**config.mk**
```make
export PLATFORM = asap7
export DESIGN_NAME = pi_spi_bridge
export DESIGN_NICKNAME = d
export VERILOG_FILES = /design/src/rtl/pi_spi_bridge.sv
export SDC_FILE = /design/constraint.sdc
export NUM_CORES = 1
export LEC_CHECK = 0
export ABC_AREA = 1
export BUFFER_PORTS_ARGS = -buffer_cell BUFx2_ASAP7_75t_R
export CORE_MARGIN = 1
export CORE_UTILIZATION = 55
export CORNER = BC
export DETAILED_ROUTE_END_ITERATION = 6
export GPL_TIMING_DRIVEN = 1
export PLACE_DENSITY = 0.75
export SETUP_SLACK_MARGIN = 5.0
export SLEW_MARGIN = 10
export SYNTH_ARGS = -nofsm -noshare
export SYNTH_HDL_FRONTEND = slang
export SYNTH_SLANG_ARGS = --single-unit
```
**constraint.sdc**
```tcl
# times in ps, capacitances in fF
create_clock -name clk16 -period 270 [get_ports clk16]
set_input_delay 0 -clock clk16 [delete_from_list [all_inputs] [get_ports clk16]]
set_output_delay 0 -clock clk16 [all_outputs]
set_load 1 [all_outputs]
```
**src/rtl/pi_spi_bridge.sv**
```systemverilog
`timescale 1ns/1ps
// -----------------------------------------------------------------------------
// pi_spi_bridge
// Turns SPI mode-0 command frames from the Raspberry Pi into single-byte bus
// requests for `main`, using a 4-phase pending/done handshake.
//
// Ports
//   clk16        16 MHz master clock (rising edge)
//   reset_b      asynchronous active-low reset
//   spi_sclk     SPI clock (mode 0), asynchronous
//   spi_cs_b     SPI chip select, active low, asynchronous
//   spi_mosi     SPI data in, asynchronous
//   spi_miso     SPI data out, changes on SCLK fall
//   pi_addr      bus request address
//   pi_rw_b      1 = read, 0 = write (idles at 1)
//   pi_data_out  write data
//   pi_data_in   read data returned by main
//   pi_pending   request valid
//   pi_done      request complete (clk16 domain)
//   spi_busy     a bus request is in flight
//   overrun      sticky: a request was dropped; clears on chip-select fall
// -----------------------------------------------------------------------------
module pi_spi_bridge (
    input  logic        clk16,
    input  logic        reset_b,
    input  logic        spi_sclk,
    input  logic        spi_cs_b,
    input  logic        spi_mosi,
    output logic        spi_miso,
    output logic [15:0] pi_addr,
    output logic        pi_rw_b,
    output logic [7:0]  pi_data_out,
    input  logic [7:0]  pi_data_in,
    output logic        pi_pending,
    input  logic        pi_done,
    output logic        spi_busy,
    output logic        overrun
);

    typedef enum logic [2:0] {
        F_CMD     = 3'd0,
        F_ADDR_HI = 3'd1,
        F_ADDR_LO = 3'd2,
        F_DATA    = 3'd3,
        F_IGNORE  = 3'd4
    } frame_state_t;

    typedef enum logic [1:0] {
        B_IDLE    = 2'd0,
        B_PEND    = 2'd1,
        B_RELEASE = 2'd2
    } bus_state_t;

    // Synchroniser stages: bit 0 is the metastability flop, bit 1 is stable.
    logic [1:0]   r_sclk_sync;
    logic [1:0]   r_cs_sync;
    logic [1:0]   r_mosi_sync;
    logic         r_sclk_prev;
    logic         r_cs_prev;

    logic         w_sclk_rise;
    logic         w_sclk_fall;
    logic         w_cs_b;
    logic         w_cs_fall;
    logic         w_mosi;
    logic         w_byte_done;
    logic [7:0]   w_byte;

    logic [2:0]   r_bit_cnt;
    logic [7:0]   r_rx;
    logic [7:0]   r_tx;

    frame_state_t r_fstate;
    frame_state_t w_fstate_next;
    logic [1:0]   r_cmd;
    logic         w_ld_cmd;
    logic         w_ld_hi;
    logic         w_ld_lo;
    logic         w_ld_data;
    logic         w_req;
    logic         w_req_rw;

    logic         r_req;
    logic         r_req_rw;
    logic [7:0]   r_wdata;
    logic [15:0]  r_addr;

    bus_state_t   r_bstate;
    bus_state_t   w_bstate_next;
    logic         w_accept;
    logic         w_complete;
    logic         w_release;
    logic         w_drop;

    logic [15:0]  r_pi_addr;
    logic         r_pi_rw_b;
    logic [7:0]   r_pi_data_out;
    logic         r_pi_pending;
    logic [7:0]   r_rd_data;
    logic         r_busy;
    logic         r_overrun;

    assign w_cs_b      = r_cs_sync[1];
    assign w_mosi      = r_mosi_sync[1];
    assign w_sclk_rise = r_sclk_sync[1] & ~r_sclk_prev;
    assign w_sclk_fall = ~r_sclk_sync[1] & r_sclk_prev;
    assign w_cs_fall   = ~w_cs_b & r_cs_prev;
    // A byte completes on the 8th rise; a simultaneous chip-select rise wins.
    assign w_byte_done = w_sclk_rise & ~w_cs_b & (r_bit_cnt == 3'd7);
    assign w_byte      = {r_rx[6:0], w_mosi};

    // Two-flop synchronisers and edge-detect history for the SPI pins.
    always_ff @(posedge clk16 or negedge reset_b) begin
        if (!reset_b) begin
            r_sclk_sync <= 2'b00;
            r_cs_sync   <= 2'b11;
            r_mosi_sync <= 2'b00;
            r_sclk_prev <= 1'b0;
            r_cs_prev   <= 1'b1;
        end else begin
            r_sclk_sync <= {r_sclk_sync[0], spi_sclk};
            r_cs_sync   <= {r_cs_sync[0], spi_cs_b};
            r_mosi_sync <= {r_mosi_sync[0], spi_mosi};
            r_sclk_prev <= r_sclk_sync[1];
            r_cs_prev   <= r_cs_sync[1];
        end
    end

    // SPI shift registers and bit counter.
    always_ff @(posedge clk16 or negedge reset_b) begin
        if (!reset_b) begin
            r_bit_cnt <= 3'd0;
            r_rx      <= 8'h00;
            r_tx      <= 8'h00;
        end else begin
            if (w_cs_b) begin
                r_bit_cnt <= 3'd0;
                r_rx      <= 8'h00;
            end else if (w_sclk_rise) begin
                r_bit_cnt <= r_bit_cnt + 3'd1;
                r_rx      <= w_byte;
            end

            // The fall that follows the 8th rise must not shift: the freshly
            // loaded MSB is already on MISO for the next byte.
            if (w_cs_fall || w_byte_done) begin
                r_tx <= r_rd_data;
            end else if (w_sclk_fall && !w_cs_b && (r_bit_cnt != 3'd0)) begin
                r_tx <= {r_tx[6:0], 1'b0};
            end
        end
    end

    assign spi_miso = r_tx[7];

    // Frame FSM state register.
    always_ff @(posedge clk16 or negedge reset_b) begin
        if (!reset_b) begin
            r_fstate <= F_CMD;
        end else begin
            r_fstate <= w_fstate_next;
        end
    end

    // Frame FSM next-state and per-byte load/request decode.
    always_comb begin
        w_fstate_next = r_fstate;
        w_ld_cmd      = 1'b0;
        w_ld_hi       = 1'b0;
        w_ld_lo       = 1'b0;
        w_ld_data     = 1'b0;
        w_req         = 1'b0;
        w_req_rw      = 1'b1;
        if (w_cs_b) begin
            w_fstate_next = F_CMD;
        end else if (w_byte_done) begin
            case (r_fstate)
                F_CMD: begin
                    w_ld_cmd = 1'b1;
                    case (w_byte[7:6])
                        2'b00:   w_fstate_next = F_ADDR_HI;
                        2'b01:   w_fstate_next = F_ADDR_HI;
                        2'b10:   w_fstate_next = F_DATA;
                        2'b11: begin
                            w_req         = 1'b1;
                            w_req_rw      = 1'b1;
                            w_fstate_next = F_IGNORE;
                        end
                        default: w_fstate_next = F_CMD;
                    endcase
                end
                F_ADDR_HI: begin
                    w_ld_hi       = 1'b1;
                    w_fstate_next = F_ADDR_LO;
                end
                F_ADDR_LO: begin
                    w_ld_lo = 1'b1;
                    if (r_cmd == 2'b01) begin
                        w_req         = 1'b1;
                        w_req_rw      = 1'b1;
                        w_fstate_next = F_IGNORE;
                    end else begin
                        w_fstate_next = F_DATA;
                    end
                end
                F_DATA: begin
                    w_ld_data     = 1'b1;
                    w_req         = 1'b1;
                    w_req_rw      = 1'b0;
                    w_fstate_next = F_IGNORE;
                end
                F_IGNORE: w_fstate_next = F_IGNORE;
                default:  w_fstate_next = F_CMD;
            endcase
        end else begin
            w_fstate_next = r_fstate;
        end
    end

    // Command, write data, request strobe and the auto-incrementing address.
    always_ff @(posedge clk16 or negedge reset_b) begin
        if (!reset_b) begin
            r_cmd    <= 2'b00;
            r_wdata  <= 8'h00;
            r_req    <= 1'b0;
            r_req_rw <= 1'b1;
            r_addr   <= 16'h0000;
        end else begin
            r_req <= w_req;
            if (w_req) begin
                r_req_rw <= w_req_rw;
            end
            if (w_ld_cmd) begin
                r_cmd <= w_byte[7:6];
            end
            if (w_ld_data) begin
                r_wdata <= w_byte;
            end
            // A frame load takes priority over a completion increment.
            if (w_ld_hi) begin
                r_addr <= {w_byte, r_addr[7:0]};
            end else if (w_ld_lo) begin
                r_addr <= {r_addr[15:8], w_byte};
            end else if (w_complete) begin
                r_addr <= r_addr + 16'd1;
            end
        end
    end

    // Bus FSM state register.
    always_ff @(posedge clk16 or negedge reset_b) begin
        if (!reset_b) begin
            r_bstate <= B_IDLE;
        end else begin
            r_bstate <= w_bstate_next;
        end
    end

    // Bus FSM next-state and handshake event decode.
    always_comb begin
        w_bstate_next = r_bstate;
        w_accept      = 1'b0;
        w_complete    = 1'b0;
        w_release     = 1'b0;
        case (r_bstate)
            B_IDLE: begin
                if (r_req) begin
                    w_accept      = 1'b1;
                    w_bstate_next = B_PEND;
                end else begin
                    w_bstate_next = B_IDLE;
                end
            end
            B_PEND: begin
                if (pi_done) begin
                    w_complete    = 1'b1;
                    w_bstate_next = B_RELEASE;
                end else begin
                    w_bstate_next = B_PEND;
                end
            end
            B_RELEASE: begin
                if (!pi_done) begin
                    w_release     = 1'b1;
                    w_bstate_next = B_IDLE;
                end else begin
                    w_bstate_next = B_RELEASE;
                end
            end
            default: w_bstate_next = B_IDLE;
        endcase
    end

    assign w_drop = r_req & (r_bstate != B_IDLE);

    // Bus-side output registers, read data capture and overrun flag.
    always_ff @(posedge clk16 or negedge reset_b) begin
        if (!reset_b) begin
            r_pi_addr     <= 16'h0000;
            r_pi_rw_b     <= 1'b1;
            r_pi_data_out <= 8'h00;
            r_pi_pending  <= 1'b0;
            r_rd_data     <= 8'h00;
            r_busy        <= 1'b0;
            r_overrun     <= 1'b0;
        end else begin
            if (w_accept) begin
                r_pi_addr     <= r_addr;
                r_pi_rw_b     <= r_req_rw;
                r_pi_data_out <= r_wdata;
                r_pi_pending  <= 1'b1;
            end
            if (w_complete) begin
                r_pi_pending <= 1'b0;
                if (r_pi_rw_b) begin
                    r_rd_data <= pi_data_in;
                end
            end
            if (w_release) begin
                r_pi_rw_b <= 1'b1;
            end
            r_busy <= (w_bstate_next != B_IDLE);
            if (w_drop) begin
                r_overrun <= 1'b1;
            end else if (w_cs_fall) begin
                r_overrun <= 1'b0;
            end
        end
    end

    assign pi_addr     = r_pi_addr;
    assign pi_rw_b     = r_pi_rw_b;
    assign pi_data_out = r_pi_data_out;
    assign pi_pending  = r_pi_pending;
    assign spi_busy    = r_busy;
    assign overrun     = r_overrun;

endmodule

```
==> impl_metrics.env, run 1 <==
export IMPL_cellLeakagePower_nw=44.0
export IMPL_synthArstFlopShare_pct=100
export IMPL_syn_area_sq_um=74.8
export IMPL_crit_arrival_ps=273
export IMPL_grt_pass1_vias=4688
export IMPL_fin_crit_ps=230
export IMPL_crit_path_max_incr_delay_ps=53
export IMPL_rsz0062_at_grt="false"
export IMPL_first_pass_iters=4
export IMPL_design_area_sq_um=89.9
export IMPL_critical_path_buf_inv_count=2
export IMPL_ant_nets=0
export IMPL_end_kind="flop"
export IMPL_h_tree_depth=3
export IMPL_synth_compound_area_share_pct=16.4
export IMPL_dieArea_sq_um=187
export IMPL_start_util_pct=56.8
export IMPL_clk_pin_slew_ps=21
export IMPL_ys_warn_count=1
export IMPL_synthAdderAreaFrac_pct=0
export IMPL_cp_start_kind="flop"
export IMPL_cts_path_max_buffers=2
export IMPL_core_area_sq_um=132
export IMPL_skew_ps=3.49
export IMPL_insertion_delay_ps=49
export IMPL_tns_ps=0
export IMPL_post_dp_cell_area_sq_um=83.9
export IMPL_post_route_util_pct=68.3
export IMPL_whs_ps=3.85
export IMPL_netlist_instances=534
export IMPL_synth_area_top_cells="DFFASRHQNx1, NOR2x1, AO21x1"
export IMPL_outcome="finished clean"
export IMPL_yosys_area_share_simple_pct=26.3
export IMPL_irDropWorstVdd_mv=4.42
export IMPL_avgSynthCellArea_sq_um=0.140
export IMPL_post_cts_resized=0
export IMPL_yosysTopAreaCellShare_pct=48.1
export IMPL_max_cap_violations=0
export IMPL_cts_tree="built"
export IMPL_ys_seq_elements=95
export IMPL_finalSetupViolCount=0
export IMPL_grt_usage_pct=9.48
export IMPL_area_delta_synth_final_pct=20.1
export IMPL_rows=42
export IMPL_port_buffers=42
export IMPL_cts_inserted_buffers=9
export IMPL_path_class="reg -> reg"
export IMPL_drive_above_1_share_pct=22.7
export IMPL_drcViolationCount=0
export IMPL_viasPerCell=6.19
export IMPL_grt_pass1_wl_mm=2.25
export IMPL_ios=43
export IMPL_chipHeight_microns=13.7
export IMPL_drtIter0Drc=105
export IMPL_worst_slew_pin_slew_ps=122
export IMPL_yosysSeqAreaShare_pct=48.1
export IMPL_p_per_area_mw_per_mm2=8850
export IMPL_hpwl_microns=938
export IMPL_numClockSinks=95
export IMPL_synthDistinctLibCells=29
export IMPL_grt_overflow=0
export IMPL_critical_path_cell_chain="NOR2x2, NAND3x2, INVx3, NAND2x2, BUFx3, NOR2x1, NOR2x1, OAI21x1"
export IMPL_finalCritPeriodShare_pct=85.0
export IMPL_fill_cells=686
export IMPL_path_common_cell="NOR2x1"
export IMPL_yosys_area_top_type="DFFASRHQNx1"
export IMPL_grt_max_degree=34
export IMPL_worst_ep_required_time_ps=314
export IMPL_synth_xor_area_share_pct=1.93
export IMPL_routedWlPerCell_microns=1.64
export IMPL_crit_path_top_delay_cell="DFFASRHQNx1"
export IMPL_fin_nets=740
export IMPL_synth_comb_area_leader="simple AND/OR/NAND/NOR gates"
export IMPL_path_delay_family="simple AND/OR/NAND/NOR gates"
export IMPL_max_freq_mhz=4360
export IMPL_finalHoldViolCount=0
export IMPL_vias=5046
export IMPL_hp_class="in -> async"
export IMPL_dominantRegCellSynth="DFFASRHQNx1"
export IMPL_wirelength_mm=1.34
export IMPL_root_buffer="BUFx4"
export IMPL_antennaDiodeCount=0
export IMPL_slew_violations=0
export IMPL_critPathMaxFanout=12
export IMPL_die_x_microns=13.7
export IMPL_max_slew_margin_pct=61.8
export IMPL_place_gp_congestion=0.553
==> layout by cell type (no fill, tap or decap), drive strengths merged <==
cell and instances:
XNOR2 1, AO32 1, XOR2 8, AO21 57, AND3 23, OR2 2
AOI21 24, NOR2 101, DFFASRHQN 95, OA21 9, OAI21 27, OAI22 2
BUF 117, INV 92, NOR3 10, NAND2 50, TIEHI 95, AND2 11
NAND3 6
==> logic make-up after synthesis <==
kind of cell | Yosys count
xor gates and xnor gates | 9
AOI/OAI and AO/OA | 120
other | 1
DFF | 95
buffers and inverters | 106
and+or+nand+nor | 203
==> power by group <==
part / internal [mW] / switching, mW
Clock: 0.193 / 0.182
Combinational: 0.0298 / 0.0522
Sequential: 0.329 / 0.00852
Total: 0.552 / 0.243
==> through the flow <==
stage | std cells | setup WS [ps] | power (mW)
4_1_cts | 815 | 43.4 | 0.798
2_1_floorplan | 628 | 73.0 | 0.394
3_5_place_dp | 747 | 47.6 | 0.416
3_3_place_gp | 747 | 52.6 | 0.415
6_report | 815 | 40.4 | 0.795
5_1_grt | 815 | 31.9 | 0.819
==> cells in the mapped netlist (2+ instances only) <==
cell type      n
NOR3x1         9
INVx1         82
AND3x1        22
OR2x2          2
DFFASRHQNx1   95
INVx3          3
OA21x2         9
BUFx6f         2
XOR2x2         8
AO21x1        57
OAI21x1       27
NOR2x1       100
NAND2x1       46
OAI22x1        2
BUFx2         13
INVx2          5
AOI21x1       24
NAND3x1        5
NAND2x2        4
AND2x2        10
==> metal layers <==
layer / track usage, % / vias to the layer above / routed length (microns)
M2: 23.4 / 2788 / 527
M6: 0 / 0 / 0
M1: - / 1949 / -
M3: 18.6 / 275 / 665
M5: 2.80 / 0 / 34
M4: 1.87 / 34 / 110
M7: 0 / - / 0
==> sequential cells by signal, summed over array words and instances, names as in the netlist, 2 cells and up <==
| name | cells |
|---|---|
| r_bstate | 2 |
| r_tx | 8 |
| r_mosi_sync | 2 |
| r_rx | 7 |
| pi_addr | 16 |
| r_cmd | 2 |
| r_bit_cnt | 3 |
| r_rd_data | 8 |
| pi_data_out | 8 |
| r_wdata | 8 |
| r_sclk_sync | 2 |
| r_fstate | 3 |
| r_cs_sync | 2 |
| r_addr | 16 |
==> worst paths after layout <==
| kind | slack, ps | end | startpoint | cells after the start |
|---|---|---|---|---|
| setup / recovery | 40 | r_addr[5] | r_sclk_sync[1] | 8 |
| hold / removal | 4 | r_rd_data[4] | reset_b | 5 |
| setup reg to reg | 40 | r_addr[5] | r_sclk_sync[1] | 8 |
| hold reg to reg | 30 | r_cs_sync[1] | r_cs_sync[0] | 1 |
| max in group asynchronous | 224 | r_bstate[0] | reset_b | 5 |
| min in group clk16 | 7 | r_mosi_sync[0] | spi_mosi | 6 |
==> final cells by class <==
type,count,area (sq um),area share [%]
inverter,90,4.10,4.56
sequential,95,36.0,40.1
tie,95,4.16,4.62
clock inverter,2,0.190,0.211
tap,84,2.45,2.73
timing repair buffer,103,7.64,8.50
multi-input combinational,332,33.4,37.1
clock buffer,14,1.97,2.19
==> timing repair <==
action | 4_1_cts | 5_1_grt
endpoints found under the hold margin | 51 | 0
setup buffers | 0 | 0
endpoints found under the setup margin | 0 | 0
hold buffers | 52 | 0
==> tightest hold or removal path: cells and delay by family <==
kind	cells	cell delay, ps
buf+inv	5	75
Note: power is estimated with default switching activity, not from simulation.
==> run 2, diff against run 1 <==
CORE_UTILIZATION = 33   (was 55)
PLACE_DENSITY = 0.5   (was 0.75)
==> impl_metrics.env, run 2 (synthesis results as in run 1) <==
export IMPL_final_cells=840
export IMPL_rows=55
export IMPL_fin_nets=739
export IMPL_critical_path_cell_chain="NOR2x2, NAND3x2, INVx3, NAND2x2, BUFx3, NOR2x1, NOR2x1, OAI21x1"
export IMPL_setup_ws_ps=42.8
export IMPL_tns_ps=0
export IMPL_h_tree_depth=3
export IMPL_outcome="finished clean"
export IMPL_cellLeakagePower_nw=43.3
export IMPL_ant_nets=0
export IMPL_hpwl_mm=1.02
export IMPL_max_slew_margin_pct=61.5
export IMPL_cts_tree="built"
export IMPL_finalCritPeriodShare_pct=84.2
export IMPL_drive_above_1_share_pct=22.6
export IMPL_end_kind="flop"
export IMPL_hp_class="in -> async"
export IMPL_crit_path_max_incr_delay_ps=53
export IMPL_cts_inserted_buffers=9
export IMPL_root_buffer="BUFx4"
export IMPL_rsz0062_at_grt="false"
export IMPL_placed_cells=772
export IMPL_irDropWorstVdd_mv=2.69
export IMPL_whs_ps=1.10
export IMPL_grt_usage_pct=6.25
export IMPL_place_gp_congestion=0.546
export IMPL_worst_slew_pin_slew_ps=123
export IMPL_path_common_cell="NOR2x1"
export IMPL_grt_pass1_vias=4573
export IMPL_grt_max_degree=34
export IMPL_insertion_delay_ps=50
export IMPL_crit_arrival_ps=272
export IMPL_path_class="reg -> reg"
export IMPL_final_cell_mix="NOR2x1, DFFASRHQNx1, TIEHIx1"
export IMPL_port_buffers=42
export IMPL_drcViolationCount=0
export IMPL_clk_pin_slew_ps=22
export IMPL_cts_setup_buffers=0
export IMPL_numClockSinks=95
export IMPL_start_util_pct=33.6
export IMPL_finalHoldViolCount=0
export IMPL_grt_overflow=0
export IMPL_pre_cts_slack_ps=48.3
export IMPL_post_route_util_pct=40.5
export IMPL_max_freq_mhz=4400
export IMPL_ios=43
export IMPL_drtIter0Drc=105
export IMPL_final_common_cell="NOR2x1"
export IMPL_antennaDiodeCount=0
export IMPL_crit_path_top_delay_cell="DFFASRHQNx1"
export IMPL_skew_ps=3.43
export IMPL_area_delta_synth_final_pct=20.5
export IMPL_critPathMaxFanout=12
export IMPL_slew_violations=0
export IMPL_chipHeight_microns=17.1
export IMPL_fill_cells=1196
export IMPL_cts_path_max_buffers=2
export IMPL_first_pass_iters=4
export IMPL_vias=4921
export IMPL_grt_pass1_wl_mm=2.29
export IMPL_cp_start_kind="flop"
export IMPL_worst_ep_required_time_ps=315
export IMPL_routedWlPerCell_microns=1.69
export IMPL_viasPerCell=5.86
export IMPL_dieArea_sq_um=291
export IMPL_die_x_microns=17.1
export IMPL_post_cts_resized=0
export IMPL_fin_crit_ps=227
export IMPL_finalSetupViolCount=0
export IMPL_core_area_sq_um=223
export IMPL_p_per_area_mw_per_mm2=8070
export IMPL_wirelength_mm=1.42
export IMPL_max_cap_violations=0
[run 2: cell types whose count changed in the layout (fill, tap and decap cells not counted)]
cell          before  now
BUFx12             3    0
INVx4              1    3
BUFx8              2    1
CKINVDCx5p33       0    1
BUFx3              9    8
INVx3              3    5
INVx5              1    0
[run 2: area by class of cell]
class,instances,area [sq um],area share (%)
Sequential cell,95,36.0,39.9
Multi-Input combinational cell,332,33.4,37.0
Timing Repair Buffer,102,7.55,8.37
Tie cell,95,4.16,4.61
Inverter,90,4.10,4.54
Tap cell,110,3.21,3.56
Clock buffer,10,1.09,1.21
Clock inverter,6,0.729,0.808
[run 2: final timing paths]
check	startpoint	end	slack, ps	cells past startpoint
min in group clk16	pi_data_in[7]	r_rd_data[7]	5	6
worst max register to register	r_sclk_sync[1]	r_addr[4]	43	8
max in group asynchronous	reset_b	r_rd_data[5]	221	5
worst max-delay path	r_sclk_sync[1]	r_addr[4]	43	8
worst min register to register	r_cs_sync[0]	r_cs_sync[1]	30	1
worst min-delay path	reset_b	r_rx[2]	1	5
[run 2: timing repair]
action / in CTS / in global routing
hold endpoints to repair: 52 / 0
hold buffers: 52 / 0
setup endpoints to repair: 0 / 0
[run 2: through the flow]
stage	total power [mW]	area, sq um
after floorplan	0.394	79.0
after global placement	0.416	84.6
after detailed placement	0.417	84.6
after CTS	0.734	90.2
after global routing	0.754	90.2
final	0.728	90.2
[run 2: metal layers]
metal  track usage [%]  wire [microns]  up-vias
M1                   -               -     1946
M2                15.1             623     2777
M3                12.2             696      163
M4                1.31              69       35
M5                1.94              31        0
M6                   0               0        0
M7                   0               0        -
[run 2: critical path: cells and delay by family (launching register included)]
kind | cells | cell delay [ps]
and+or+nand+nor | 5 | 109
DFF | 1 | 53
buffers and inverters | 2 | 46
AOI/OAI and AO/OA | 1 | 7
[run 2: where the power goes]
part	internal, mW	total, mW	switching, mW	leakage (nW)
Sequential	0.329	0.338	0.00845	9.90
Clock	0.111	0.309	0.197	1.22
Combinational	0.0297	0.0820	0.0522	32.1
==> run 3, diff against run 2 <==
ABC_AREA = 0   (was 1)
PLACE_DENSITY = 0.52   (was 0.5)
clock period = 192 ps   (was 270 ps; I/O delays follow)
==> impl_metrics.env, run 3 <==
export IMPL_vias=5224
export IMPL_die_x_microns=16.3
export IMPL_irDropWorstVdd_mv=4.47
export IMPL_hpwl_mm=1.06
export IMPL_cellLeakagePower_nw=54.0
export IMPL_clk_pin_slew_ps=22
export IMPL_numClockSinks=95
export IMPL_worstReg2RegEnd="r_addr[2]"
export IMPL_critPathMaxFanout=8
export IMPL_path_delay_family="simple AND/OR/NAND/NOR gates"
export IMPL_gr_usage_m4_pct=2.09
export IMPL_violations="setup timing"
export IMPL_chipHeight_microns=16.3
export IMPL_synthDistinctLibCells=35
export IMPL_wl_m4_microns=104
export IMPL_dominantRegCellSynth="DFFASRHQNx1"
export IMPL_cts_tree="built"
export IMPL_avgSynthCellArea_sq_um=0.147
export IMPL_wirelength_mm=1.47
export IMPL_critical_path_cell_chain="OR2x2, OR5x1, OR4x2, BUFx3, OAI21x1, AO32x1"
export IMPL_r2r_setup_slack_ps=-17
export IMPL_critPathLaunch="r_bit_cnt[1]"
export IMPL_ant_nets=0
export IMPL_critical_path_buf_inv_count=1
export IMPL_hp_class="in -> async"
export IMPL_yosys_area_top_type="DFFASRHQNx1"
export IMPL_rows=52
export IMPL_ys_warn_count=1
export IMPL_cts_path_max_buffers=2
export IMPL_area_delta_synth_final_pct=33.2
export IMPL_insertion_delay_ps=50
export IMPL_busiest_layer="M2"
export IMPL_cp_endpoint="r_addr[2]"
export IMPL_max_slew_margin_pct=79.3
export IMPL_path_class="reg -> reg"
export IMPL_cp_start_kind="flop"
export IMPL_root_buffer="BUFx4"
export IMPL_drt_m2_wl_microns=568
export IMPL_rsz0062_at_grt="true"
export IMPL_grt_use_m3_pct=14.7
export IMPL_grt_overflow=0
export IMPL_p_per_area_mw_per_mm2=11800
export IMPL_setup_ws_ps=-16.6
export IMPL_synthArstFlopShare_pct=100
export IMPL_finalCritPeriodShare_pct=109
export IMPL_drtIter0Drc=145
export IMPL_core_area_sq_um=201
export IMPL_outcome="finished, violations left"
export IMPL_yosysTopAreaCellShare_pct=53.1
export IMPL_worst_slew_pin_slew_ps=66.3
export IMPL_drive_above_1_share_pct=40.1
export IMPL_dr_wl_m3_microns=768
export IMPL_end_kind="flop"
export IMPL_routedWlPerCell_microns=1.76
export IMPL_final_common_cell="BUFx2"
export IMPL_ys_seq_elements=95
export IMPL_cts_inserted_buffers=9
export IMPL_crit_arrival_ps=245
export IMPL_dieArea_sq_um=267
export IMPL_m2_usage_pct=15.0
export IMPL_grt_max_degree=34
export IMPL_h_tree_depth=3
export IMPL_place_gp_congestion=0.572
export IMPL_totalPowerFinal_mw=1.06
export IMPL_fin_nets=741
export IMPL_cp_depth=6
export IMPL_yosysSeqAreaShare_pct=53.1
export IMPL_grt_pass1_vias=4869
export IMPL_final_cell_mix="BUFx2, DFFASRHQNx1, TIEHIx1"
export IMPL_whs_ps=3.24
export IMPL_max_cap_violations=0
export IMPL_fin_crit_ps=209
export IMPL_first_pass_iters=4
export IMPL_skew_ps=3.72
export IMPL_antennaDiodeCount=0
export IMPL_finalSetupViolCount=20
export IMPL_grt_usage_pct=6.90
export IMPL_yosysMostFrequentCell="DFFASRHQNx1"
export IMPL_viasPerCell=6.26
export IMPL_ios=43
export IMPL_crit_path_max_incr_delay_ps=45
export IMPL_crit_path_top_delay_cell="DFFASRHQNx1"
export IMPL_synth_area_top_cells="DFFASRHQNx1, OA21x2, NAND2x1"
export IMPL_max_freq_mhz=4790
export IMPL_grt_pass1_wl_mm=2.37
export IMPL_syn_area_sq_um=67.9
export IMPL_netlist_instances=461
export IMPL_r2r_start="r_bit_cnt[1]"
export IMPL_slew_violations=0
export IMPL_port_buffers=42
export IMPL_finalHoldViolCount=0
export IMPL_worst_ep_required_time_ps=228
export IMPL_synth_common_cells="DFFASRHQNx1, INVx1, OA21x2"
export IMPL_reg2regPathDepth=6
export IMPL_start_util_pct=33.8
export IMPL_drcViolationCount=0
run 3: per-layer routing:
layer / vias to the layer above / part of all wire [%]
M5: 0 / 2.0
M6: 0 / 0
M3: 212 / 52
M4: 37 / 7.1
M7: - / 0
M1: 2014 / -
M2: 2961 / 39
run 3: how the worst min path moves through the flow:
stage,startpoint,end,slack [ps],cells after the start
after floorplan,reset_b,pi_rw_b,-26,0
after global placement,spi_sclk,r_sclk_sync[0],1,1
after detailed placement,spi_sclk,r_sclk_sync[0],1,1
after CTS,reset_b,r_rd_data[0],4,5
after global routing,reset_b,pi_data_out[2],4,5
final,reset_b,r_tx[6],3,5
run 3: power breakdown:
| part | internal (mW) | leakage, nW | total [mW] | switching, mW |
|---|---|---|---|---|
| clock network | 0.206 | 1.45 | 0.465 | 0.259 |
| registers | 0.471 | 10.1 | 0.484 | 0.0123 |
| logic | 0.0487 | 42.5 | 0.114 | 0.0651 |
| total | 0.726 | 54.0 | 1.06 | 0.336 |
run 3: layout make-up:
type | instances | area [sq um]
Tap cell | 104 | 3.03
Sequential cell | 95 | 36.0
Fill cell | 1069 | 111
Timing Repair Buffer | 177 | 14.6
Inverter | 75 | 3.35
Clock buffer | 12 | 1.50
Tie cell | 95 | 4.16
Multi-Input combinational cell | 274 | 27.5
Clock inverter | 3 | 0.292
run 3: cells by family (layout without fill, tap and decap cells):
kind of cell | count (synthesis) | in the layout | share of synthesized area, %
AOI/OAI and AO/OA | 146 | 147 | 22.4
xor gates and xnor gates | 1 | 1 | 0.236
and+or+nand+nor | 125 | 126 | 17.2
other | 1 | 95 | 0.0644
DFF | 95 | 95 | 53.1
buffers and inverters | 93 | 267 | 7.07
run 3: per-stage QoR:
stage / setup slack [ps] / setup TNS (ps) / instance area (sq um) / utilization [%] / cells
after global routing: -19.8 / -270 / 90.4 / 45.0 / 835
after floorplan: -24.9 / -189 / 72.2 / - / 555
after CTS: -14.5 / -137 / 89.7 / 44.6 / 828
final: -16.6 / -182 / 90.4 / 45.0 / 835
after detailed placement: -20.3 / -168 / 83.2 / 41.4 / 752
after global placement: -19.5 / -149 / 83.2 / 41.4 / 752
run 3: worst register-to-register path, stage by stage, from the launching register on:
cell and delay [ps]:
DFFASRHQNx1 45, OR2x2 21, OR5x1 37, OR4x2 44, BUFx3 21, OAI21x1 8, AO32x1 19
run 3: repair_timing:
item                                   in CTS  in global routing
cloned                                      0                  2
setup endpoints to repair                  30                 33
hold buffers                               55                  0
endpoints found under the hold margin      99                  0
gates resized for setup                     7                  2
setup buffers                               6                  5
pin swaps                                  14                 11
